==> config.mk <==
export PLATFORM = ihp-sg13g2
export DESIGN_NAME = imm_pack
export DESIGN_NICKNAME = d
export VERILOG_FILES = /design/src/rtl/imm_pack_pkg.sv /design/src/rtl/imm_pack_classify.sv /design/src/rtl/imm_pack.sv
export SDC_FILE = /design/constraint.sdc
export NUM_CORES = 1
export LEC_CHECK = 0
export ABC_CLOCK_PERIOD_IN_PS = 4400
export BUFFER_PORTS_ARGS = -buffer_cell sg13g2_buf_4
export CAP_MARGIN = 20
export CORE_MARGIN = 20
export CORE_UTILIZATION = 55
export CTS_CLUSTER_SIZE = 4
export DETAILED_ROUTE_END_ITERATION = 8
export GPL_ROUTABILITY_DRIVEN = 0
export PLACE_DENSITY = 0.87
export SKIP_CTS_REPAIR_TIMING = 1
export SYNTH_ARGS = -nofsm -noshare
export SYNTH_HDL_FRONTEND = slang
export SYNTH_SLANG_ARGS = --single-unit
==> constraint.sdc <==
create_clock -name clk -period 4.4 [get_ports clk]
set_clock_uncertainty 0.15 [all_clocks]
set_input_delay 1.1 -clock clk [delete_from_list [all_inputs] [get_ports clk]]
set_output_delay 1.1 -clock clk [all_outputs]
set_load 0.02 [all_outputs]
==> src/rtl/imm_pack_pkg.sv <==
// Shared definitions for the immediate packer: extender op codes, FSM encoding
// and the classifier result payload.
package imm_pack_pkg;

    localparam int unsigned VAL_W = 32;
    localparam int unsigned IMM_W = 16;
    localparam int unsigned EOP_W = 2;

    localparam logic [EOP_W-1:0] EOP_SIGN = 2'b00;
    localparam logic [EOP_W-1:0] EOP_ZERO = 2'b01;
    localparam logic [EOP_W-1:0] EOP_LUI  = 2'b10;
    localparam logic [EOP_W-1:0] EOP_BR   = 2'b11;

    localparam logic [1:0] ST_IDLE    = 2'd0;
    localparam logic [1:0] ST_SEND_HI = 2'd1;
    localparam logic [1:0] ST_SEND_LO = 2'd2;

    typedef enum logic [1:0] {
        IDLE    = ST_IDLE,
        SEND_HI = ST_SEND_HI,
        SEND_LO = ST_SEND_LO
    } state_t;

    typedef struct packed {
        logic [EOP_W-1:0] eop;
        logic [IMM_W-1:0] imm;
        logic             two_beat;
        logic [IMM_W-1:0] lo_imm;
        logic             err;
    } class_t;

endpackage

==> src/rtl/imm_pack_classify.sv <==
// Combinational classifier: picks the cheapest extender encoding for a value,
// or the branch encoding with an encodability flag.
module imm_classify
    import imm_pack_pkg::*;
(
    input  logic [VAL_W-1:0] value,
    input  logic             mode,
    output class_t           res
);

    always_comb begin
        res        = '0;
        res.eop    = EOP_SIGN;
        res.imm    = value[15:0];
        res.lo_imm = value[15:0];
        if (mode) begin
            res.eop = EOP_BR;
            res.imm = value[17:2];
            res.err = (value[1:0] != 2'b00) ||
                      !((value[31:17] == '0) || (value[31:17] == '1));
        end else if ((value[31:15] == '0) || (value[31:15] == '1)) begin
            res.eop = EOP_SIGN;
        end else if (value[31:16] == '0) begin
            res.eop = EOP_ZERO;
        end else if (value[15:0] == '0) begin
            res.eop = EOP_LUI;
            res.imm = value[31:16];
        end else begin
            // lui of the high half first; the low half follows as a zero-extended ori
            res.eop      = EOP_LUI;
            res.imm      = value[31:16];
            res.two_beat = 1'b1;
        end
    end

endmodule

==> src/rtl/imm_pack.sv <==
// Immediate packer: splits a constant or branch offset into one or two
// (imm16, EOp) beats behind a registered valid/ready output stage.
module imm_pack
    import imm_pack_pkg::*;
(
    input  logic             clk,
    input  logic             reset,
    input  logic             in_valid,
    output logic             in_ready,
    input  logic [VAL_W-1:0] in_value,
    input  logic             in_mode,
    output logic             out_valid,
    input  logic             out_ready,
    output logic [IMM_W-1:0] out_imm,
    output logic [EOP_W-1:0] out_eop,
    output logic             out_last,
    output logic             out_err
);

    state_t           state;
    logic [IMM_W-1:0] lo_imm;
    class_t           cls;
    logic             accept;

    imm_classify u_classify (
        .value (in_value),
        .mode  (in_mode),
        .res   (cls)
    );

    // A new request may enter when idle or as the final beat leaves
    assign in_ready = (state == IDLE) || (out_valid && out_ready && out_last);
    assign accept   = in_valid && in_ready;

    always_ff @(posedge clk) begin
        if (reset) begin
            state     <= IDLE;
            out_valid <= 1'b0;
            out_imm   <= '0;
            out_eop   <= EOP_SIGN;
            out_last  <= 1'b0;
            out_err   <= 1'b0;
            lo_imm    <= '0;
        end else if (accept) begin
            out_valid <= 1'b1;
            out_imm   <= cls.imm;
            out_eop   <= cls.eop;
            out_last  <= !cls.two_beat;
            out_err   <= cls.err;
            lo_imm    <= cls.lo_imm;
            state     <= cls.two_beat ? SEND_HI : SEND_LO;
        end else begin
            // SEND_LO presents any last beat, single or second of two
            case (state)
                SEND_HI: begin
                    if (out_ready) begin
                        out_imm  <= lo_imm;
                        out_eop  <= EOP_ZERO;
                        out_last <= 1'b1;
                        out_err  <= 1'b0;
                        state    <= SEND_LO;
                    end
                end
                SEND_LO: begin
                    if (out_ready) begin
                        out_valid <= 1'b0;
                        state     <= IDLE;
                    end
                end
                default: ;
            endcase
        end
    end

endmodule

==> results of run 1 <==
-- how the worst max path moves through the flow --
stage               from  endpoint  slack (ns)  depth (start not counted)
6_report       out_ready  in_ready        1.51                          4
5_1_grt        out_ready  in_ready        1.46                          4
4_1_cts        out_ready  in_ready        1.51                          4
3_5_place_dp   out_ready  in_ready        1.52                          4
3_3_place_gp   out_ready  in_ready        1.54                          4
2_1_floorplan  out_ready  in_ready        1.74                          3
-- flip-flops by register name, summed over array words and instances (netlist names) --
register and cells:
lo_imm 16, out_imm 16, out_eop 2, state 2, out_err 1, out_last 1
out_valid 1
-- logic make-up after synthesis --
kind of cell	after synthesis	share of synthesized area
AOI/OAI and AO/OA	82	0.208
buffers and inverters	29	0.0590
DFF	39	0.460
other	1	0.00175
and+or+nand+nor	120	0.271
-- power by group --
group          internal [mW]  total (mW)  switching (mW)
sequential             0.519       0.532          0.0126
clock                 0.0757       0.155          0.0796
combinational         0.0648       0.149          0.0842
total                  0.660       0.836           0.176
-- layout make-up --
cell class	count	area [µm²]	share of cell area
multi-input cells	202	1990	0.370
flip-flops and latches	39	1910	0.355
repair buffers	83	1020	0.190
tie cells	39	283	0.0526
clock buffers	9	131	0.0243
inverters	7	38.1	0.00708
clock inverters	1	5.44	0.00101
-- per-layer routing --
layer   wire, µm  up-vias  part of all wire
Metal4       471        6             0.047
Metal3      4270      100              0.43
Metal1         -     1194                 -
Metal2      5190     1098              0.52
Metal5        43        -            0.0043
-- worst max-delay path, cell delays in order --
cell and delay [ns]:
sg13g2_buf_4 0.08, sg13g2_nand3_1 0.23, sg13g2_nand2_1 0.12, sg13g2_buf_4 0.12
-- layout by cell type, fill, tap and decap left out, types with 3 or more instances in the layout --
| cell | count |
|---|---|
| sg13g2_nand3_1 | 18 |
| sg13g2_o21ai_1 | 23 |
| sg13g2_and2_1 | 4 |
| sg13g2_nor2_1 | 5 |
| sg13g2_nor4_1 | 5 |
| sg13g2_buf_1 | 25 |
| sg13g2_dfrbpq_1 | 39 |
| sg13g2_nand2_1 | 41 |
| sg13g2_inv_1 | 8 |
| sg13g2_nor3_1 | 4 |
| sg13g2_nor4_2 | 3 |
| sg13g2_or2_1 | 15 |
| sg13g2_buf_4 | 67 |
| sg13g2_tiehi | 39 |
| sg13g2_a221oi_1 | 20 |
| sg13g2_and3_1 | 14 |
| sg13g2_nand4_1 | 6 |
| sg13g2_a21oi_1 | 36 |
-- through the flow --
step / hold WS, ns / cells / instance area (µm²)
floorplan: 0.126 / 309 / 4430
global placement: 0.135 / 370 / 5240
detailed placement: 0.142 / 370 / 5240
CTS: 0.158 / 380 / 5380
global route: 0.169 / 380 / 5380
finish: 0.155 / 380 / 5380
==> results.yml, run 1 <==
run_status:
  run_status: "complete, no violations"
grt:
  grt_util_metal3: 0.132
  antenna_found_initial: 0
  grt_pass1_wl_mm: 15.4
  global_route.usage.total: 0.0864
  top_usage_layer: "Metal2"
  maximum_number_of_pins_on_one_net_before_global_route_repair: 9
  groute.layer.metal4.usage: 0
  globalRoute.totalOverflow: 0
  grt_pass1_vias: 2375
  grt_util_metal2: 0.225
final_layout:
  num_antenna_cells: 0
  areaGrowthSynthToFinish_pct: 29.6
  nFillCells: 330
  proportion_of_layout_cells_with_a_drive_suffix_above_1: 0.187
  finish.net_count: 418
  postLayoutCoreUtil: 0.749
worst_hold_path:
  whs_endpoint: "lo_imm[6]$_SDFFE_PP0P_"
  hp-start: "lo_imm[6]$_SDFFE_PP0P_"
  holdPathStages: 2
  min-delay-path-class: "flop to flop"
timing:
  final_min_period_over_clock_period: 0.658
  drv_slew: 0
  fanout_violations: 0
  timing.max_slew.rel_slack: 0.808
  grt_setup_unrepaired: "false"
  max_freq_mhz: 346
  period_minus_slack_ns: 2.89
  setup_viol: 0
  worst_pin_slew_ns: 0.482
  final.setup.tns_ns: 0
  worst_setup_margin_ns: 1.51
  timing_hold_violations_final: 0
detailed_routing:
  initialDrtViolationCount: 185
  detailedRoute.firstPassIterationCount: 4
  drcViolationCount: 0
  via_per_inst: 6.31
  via_count_of_the_routed_design: 2398
  route.final.wire_length_mm: 9.97
  route.antenna.remaining_nets: 0
  wire_per_inst_um: 26.2
power_and_ir_drop:
  power_density_nw_per_um2: 155
  post-layout-total-power_mw: 0.836
  power.leakage_nw: 145
  peak_supply_drop_v: 0.00131
critical_path:
  ff2ff_path_depth: 7
  rr_endpoint: "out_imm[12]$_SDFFE_PP0P_"
  cp-end-kind: "output port"
  critical_path.reg2reg.startpoint: "out_last$_SDFFE_PP0P_"
  critPathRequiredTime_ns: 3.15
  worst_ep_arrival_time_ns: 1.64
  startpoint_type: "primary input"
  critical_path.max_fanout: 6
  reg2reg_slack_ns: 2.61
  timing.setup.critical_path_class: "primary input to output port"
synth:
  synthesis.area_per_instance_um2: 15.3
  synth_commonest_cells: "sg13g2_nand2_1 (41), sg13g2_dfrbpq_1 (39), sg13g2_a21oi_1 (36), sg13g2_o21ai_1 (23), sg13g2_a221oi_1 (20)"
  yosys_warnings: 1
  synth_cells: 271
  synth.top_cell.area_share: 0.460
  yosysMostFrequentCell: "sg13g2_nand2_1"
  synthTopCellsByArea: "sg13g2_dfrbpq_1 (46%), sg13g2_a21oi_1 (7.9%), sg13g2_nand2_1 (7.2%)"
  synth_largest_area_cell: "sg13g2_dfrbpq_1"
  syn_std_cell_area_um2: 4150
  post_synth_num_cell_types: 26
  synth_sequential_area_ratio: 0.460
  ys.flop_type: "sg13g2_dfrbpq_1"
  synth-seq-cells: 39
floorplanning:
  tapCellCount: 0
  die_area_um2: 16100
  std_cell_rows: 22
  width_of_the_die_um: 127
  chipHeight_um: 127
  initial_core_util: 0.578
  pin_count: 59
  placeableCoreArea_um2: 7190
cts:
  cts_inserted_buffers: 9
  cts_root_buffer: "sg13g2_buf_4"
  clock_sinks: 39
  clk_transition_reported_paths_ns: 0.05
  cts_htree_levels: 3
  cts-root-to-sink-buffers: 2
  cts_tree: "done"
  worst_skew_pair.late_latency_ns: 0.22
placed_design:
  sum_of_net_half_perimeters_after_detailed_placement_mm: 8.18
  dp_worst_setup_slack_ns: 1.52
  buffer_ports.inserted: 58
job:
  drv_cap: 0
(Power assumes the default switching activity.)
==> run 2, diff against run 1 <==
Settings changed: ABC_CLOCK_PERIOD_IN_PS 4400 to 2700.
Clock period 4.4 ns to 2.7 ns, I/O delays scaled along.
==> results.yml, run 2 (synthesis results as in run 1) <==
run_status:
  run_status: "complete, no violations"
timing:
  grt_setup_unrepaired: "false"
  final_min_period_over_clock_period: 0.791
  fanout_violations: 0
  timing_hold_violations_final: 0
  period_minus_slack_ns: 2.14
  setup_viol: 0
  worst_pin_slew_ns: 0.454
  max_freq_mhz: 468
  timing.max_slew.rel_slack: 0.819
  final.setup.tns_ns: 0
  drv_slew: 0
detailed_routing:
  route.final.wire_length_mm: 10.3
  detailedRoute.firstPassIterationCount: 5
  drcViolationCount: 0
  wire_per_inst_um: 26.9
  via_per_inst: 6.41
  route.antenna.remaining_nets: 0
  initialDrtViolationCount: 227
  via_count_of_the_routed_design: 2443
cts:
  cts_root_buffer: "sg13g2_buf_4"
  clock_sinks: 39
  cts_inserted_buffers: 9
  cts-root-to-sink-buffers: 2
  clk_transition_reported_paths_ns: 0.04
  cts_tree: "done"
  worst_skew_pair.late_latency_ns: 0.23
  cts_htree_levels: 3
final_layout:
  nFillCells: 335
  post_layout_nonfiller_instances: 381
  leading_cell_type_in_the_layout_fill_and_taps_excluded: "sg13g2_buf_4"
  finish.net_count: 419
  areaGrowthSynthToFinish_pct: 29.8
  layout.cells.most_common_list: "sg13g2_buf_4 (67), sg13g2_nand2_1 (41), sg13g2_dfrbpq_1 (39), sg13g2_tiehi (39), sg13g2_a21oi_1 (36)"
  proportion_of_layout_cells_with_a_drive_suffix_above_1: 0.189
  multi_input_comb_area_um2: 1990
  largestRegisters: "lo_imm (16), out_imm (16)"
  num_antenna_cells: 0
  final-seq-area_um2: 1910
floorplanning:
  pin_count: 59
  placeableCoreArea_um2: 7190
  die_area_um2: 16100
  width_of_the_die_um: 127
  std_cell_rows: 22
  tapCellCount: 0
  chipHeight_um: 127
  initial_core_util: 0.578
power_and_ir_drop:
  post-layout-total-power_mw: 1.36
  power.leakage_nw: 143
  peak_supply_drop_v: 0.00226
  power_density_nw_per_um2: 253
critical_path:
  timing.critical_path.slowest_cell_delay_ns: 0.26
  worst_ep_arrival_time_ns: 1.31
  critical_path.max_fanout: 6
  path_cells: "buf_4, nand3_1, nand2_1, buf_4"
  timing.setup.critical_path_class: "primary input to output port"
  critPathRequiredTime_ns: 1.88
  path_common_cell: "sg13g2_buf_4"
  startpoint_type: "primary input"
  cp-end-kind: "output port"
  critical_path.slowest_cell: "sg13g2_nand3_1"
job:
  drv_cap: 0
grt:
  global_route.usage.total: 0.0891
  grt_pass1_vias: 2442
  grt_pass1_wl_mm: 15.6
  antenna_found_initial: 0
  maximum_number_of_pins_on_one_net_before_global_route_repair: 9
  globalRoute.totalOverflow: 0
placed_design:
  sum_of_net_half_perimeters_after_detailed_placement_mm: 8.55
  dp.cells: 371
  buffer_ports.inserted: 58
worst_hold_path:
  min-delay-path-class: "flop to flop"
==> run 2: report_power, final <==
group,internal [mW],switching [mW]
sequential,0.847,0.0196
combinational,0.106,0.140
clock,0.123,0.126
==> run 2: final timing paths <==
check / depth (start not counted) / startpoint / endpoint / slack [ns]
hold / removal: 2 / lo_imm[15]$_SDFFE_PP0P_ / lo_imm[15]$_SDFFE_PP0P_ / 0.15
setup / recovery: 4 / out_ready / in_ready / 0.56
setup reg to reg: 6 / out_valid$_SDFFE_PP0P_ / out_imm[13]$_SDFFE_PP0P_ / 0.98
hold reg to reg: 2 / lo_imm[15]$_SDFFE_PP0P_ / lo_imm[15]$_SDFFE_PP0P_ / 0.15
==> run 2: area by class of cell <==
class,instances,area share
Inverter,7,0.00707
Multi-Input combinational cell,202,0.369
Clock buffer,9,0.0242
Sequential cell,39,0.355
Timing Repair Buffer,84,0.192
Tie cell,39,0.0525
Clock inverter,1,0.00101
==> run 2: routing by layer <==
layer,part of all wire,vias up,wire length (µm),global-route usage
Metal2,0.50,1102,5120,0.232
Metal4,0.069,2,710,0.00712
Metal3,0.43,139,4380,0.131
Metal5,0.0037,-,38,0
Metal1,-,1200,-,-
==> run 2: worst max-delay path: cells and delay by family <==
family	cells	cell delay, ns
and+or+nand+nor	2	0.41
buffers and inverters	2	0.22
==> run 2: metrics by stage <==
step | hold WS (ns) | area [µm²] | util | setup WS (ns)
after global routing | 0.170 | 5390 | 0.750 | 0.490
after detailed placement | 0.142 | 5250 | 0.731 | 0.356
after floorplan | 0.126 | 4430 | - | 0.863
after global placement | 0.137 | 5250 | 0.731 | 0.389
after CTS | 0.154 | 5390 | 0.750 | 0.562
final | 0.152 | 5390 | 0.750 | 0.563
==> run 3, diff against run 2 <==
Settings changed: ABC_CLOCK_PERIOD_IN_PS 2700 to 2100.
Clock period 2.7 ns to 2.1 ns, I/O delays scaled along.
==> results.yml, run 3 (synthesis results as in run 1) <==
run_status:
  run_status: "complete, no violations"
placed_design:
  sum_of_net_half_perimeters_after_detailed_placement_mm: 8.50
  dp_worst_setup_slack_ns: 0.0669
  buffer_ports.inserted: 58
floorplanning:
  chipHeight_um: 127
  std_cell_rows: 22
  tapCellCount: 0
  pin_count: 59
  placeableCoreArea_um2: 7190
  die_area_um2: 16100
  initial_core_util: 0.578
  width_of_the_die_um: 127
detailed_routing:
  wl_metal3_mm: 4.33
  initialDrtViolationCount: 143
  route.final.wire_length_mm: 10.2
  via_per_inst: 6.09
  detailedRoute.firstPassIterationCount: 4
  route.antenna.remaining_nets: 0
  drt-metal2-wl_mm: 5.43
  wire_per_inst_um: 26.4
  via_count_of_the_routed_design: 2356
  wl_metal4_um: 402
  drcViolationCount: 0
critical_path:
  critPathRequiredTime_ns: 2.05
  critical_path.max_fanout: 8
  reg2reg_slack_ns: 0.52
  combined_buffer_and_inverter_count_along_the_critical_path: 2
  critical_path.slowest_cell: "sg13g2_o21ai_1"
  timing.critical_path.slowest_cell_delay_ns: 0.36
  worstSetupStartpoint: "in_value[25]"
  startpoint_type: "primary input"
  cp_top_family: "compound AO/OA/AOI/OAI gates"
  timing.setup.critical_path_class: "primary input to flop"
  critical_path.reg2reg.startpoint: "out_valid$_SDFFE_PP0P_"
  path_cells: "buf_4, nand4_1, or4_1, o21ai_1, buf_1, a221oi_1, a21oi_1"
  cp-end-kind: "flop"
  worst_ep_arrival_time_ns: 1.80
grt:
  global_route.usage.total: 0.0880
  maximum_number_of_pins_on_one_net_before_global_route_repair: 9
  grt_pass1_vias: 2373
  antenna_found_initial: 0
  globalRoute.totalOverflow: 0
  grt_pass1_wl_mm: 15.4
worst_hold_path:
  min-delay-path-class: "flop to flop"
  hp-start: "lo_imm[5]$_SDFFE_PP0P_"
final_layout:
  num_antenna_cells: 0
  finish.net_count: 425
  leading_cell_type_in_the_layout_fill_and_taps_excluded: "sg13g2_buf_4"
  layout.cells.most_common_list: "sg13g2_buf_4 (69), sg13g2_nand2_1 (41), sg13g2_dfrbpq_1 (39), sg13g2_tiehi (39), sg13g2_a21oi_1 (36)"
  areaGrowthSynthToFinish_pct: 31.2
  proportion_of_layout_cells_with_a_drive_suffix_above_1: 0.194
  largestRegisters: "lo_imm (16), out_imm (16)"
timing:
  setup_viol: 0
  timing.max_slew.rel_slack: 0.832
  worst_pin_slew_ns: 0.420
  timing_hold_violations_final: 0
  max_freq_mhz: 543
  drv_slew: 0
  period_minus_slack_ns: 1.84
  grt_setup_unrepaired: "false"
  fanout_violations: 0
  worst_setup_margin_ns: 0.259
  final.setup.tns_ns: 0
  final_min_period_over_clock_period: 0.877
job:
  drv_cap: 0
cts:
  clock_sinks: 39
  worst_skew_pair.late_latency_ns: 0.23
  cts_inserted_buffers: 9
  cts_root_buffer: "sg13g2_buf_4"
  cts-root-to-sink-buffers: 2
  cts_htree_levels: 3
  clk_transition_reported_paths_ns: 0.04
  cts_tree: "done"
power_and_ir_drop:
  power.leakage_nw: 133
  peak_supply_drop_v: 0.00339
  power_density_nw_per_um2: 323
## run 3: worst paths after layout
| kind | endpoint | cells after the start |
|---|---|---|
| max | out_imm[12]$_SDFFE_PP0P_ | 7 |
| min | lo_imm[5]$_SDFFE_PP0P_ | 2 |
| max reg2reg | lo_imm[15]$_SDFFE_PP0P_ | 6 |
| min reg2reg | lo_imm[5]$_SDFFE_PP0P_ | 2 |
## run 3: power by group
part	internal (mW)	switching [mW]
Combinational	0.141	0.179
Clock	0.158	0.168
Sequential	1.09	0.0250
Total	1.39	0.373
## run 3: per-stage QoR
step | area [µm²] | power [mW] | cells | hold WS, ns | utilization
after floorplan | 4430 | 1.28 | 309 | 0.126 | -
after global placement | 5310 | 1.43 | 377 | 0.135 | 0.739
after detailed placement | 5310 | 1.44 | 377 | 0.144 | 0.739
after CTS | 5450 | 1.76 | 387 | 0.155 | 0.758
after global routing | 5450 | 1.82 | 387 | 0.161 | 0.758
final | 5450 | 1.76 | 387 | 0.152 | 0.758
## run 3: area by class of cell
type | instances | area, µm²
flip-flops and latches | 39 | 1910
clock inverters | 1 | 5.44
fillers | 371 | 1740
repair buffers | 90 | 1090
multi-input cells | 202 | 1990
tie cells | 39 | 283
clock buffers | 9 | 131
inverters | 7 | 38.1
## run 3: routing by layer
| layer | vias to the layer above | track usage | part of all wire |
|---|---|---|---|
| Metal1 | 1213 | - | - |
| Metal2 | 1045 | 0.233 | 0.53 |
| Metal3 | 92 | 0.129 | 0.42 |
| Metal4 | 6 | 0.00326 | 0.039 |
| Metal5 | - | 0.000680 | 0.0054 |
## run 3: worst register-to-register path, delay by kind of cell (launching register included)
family                 cells  stage delay (ns)
buffers and inverters      2             0.33
DFF                        1             0.21
AOI/OAI and AO/OA          2             0.41
and+or+nand+nor            2             0.34
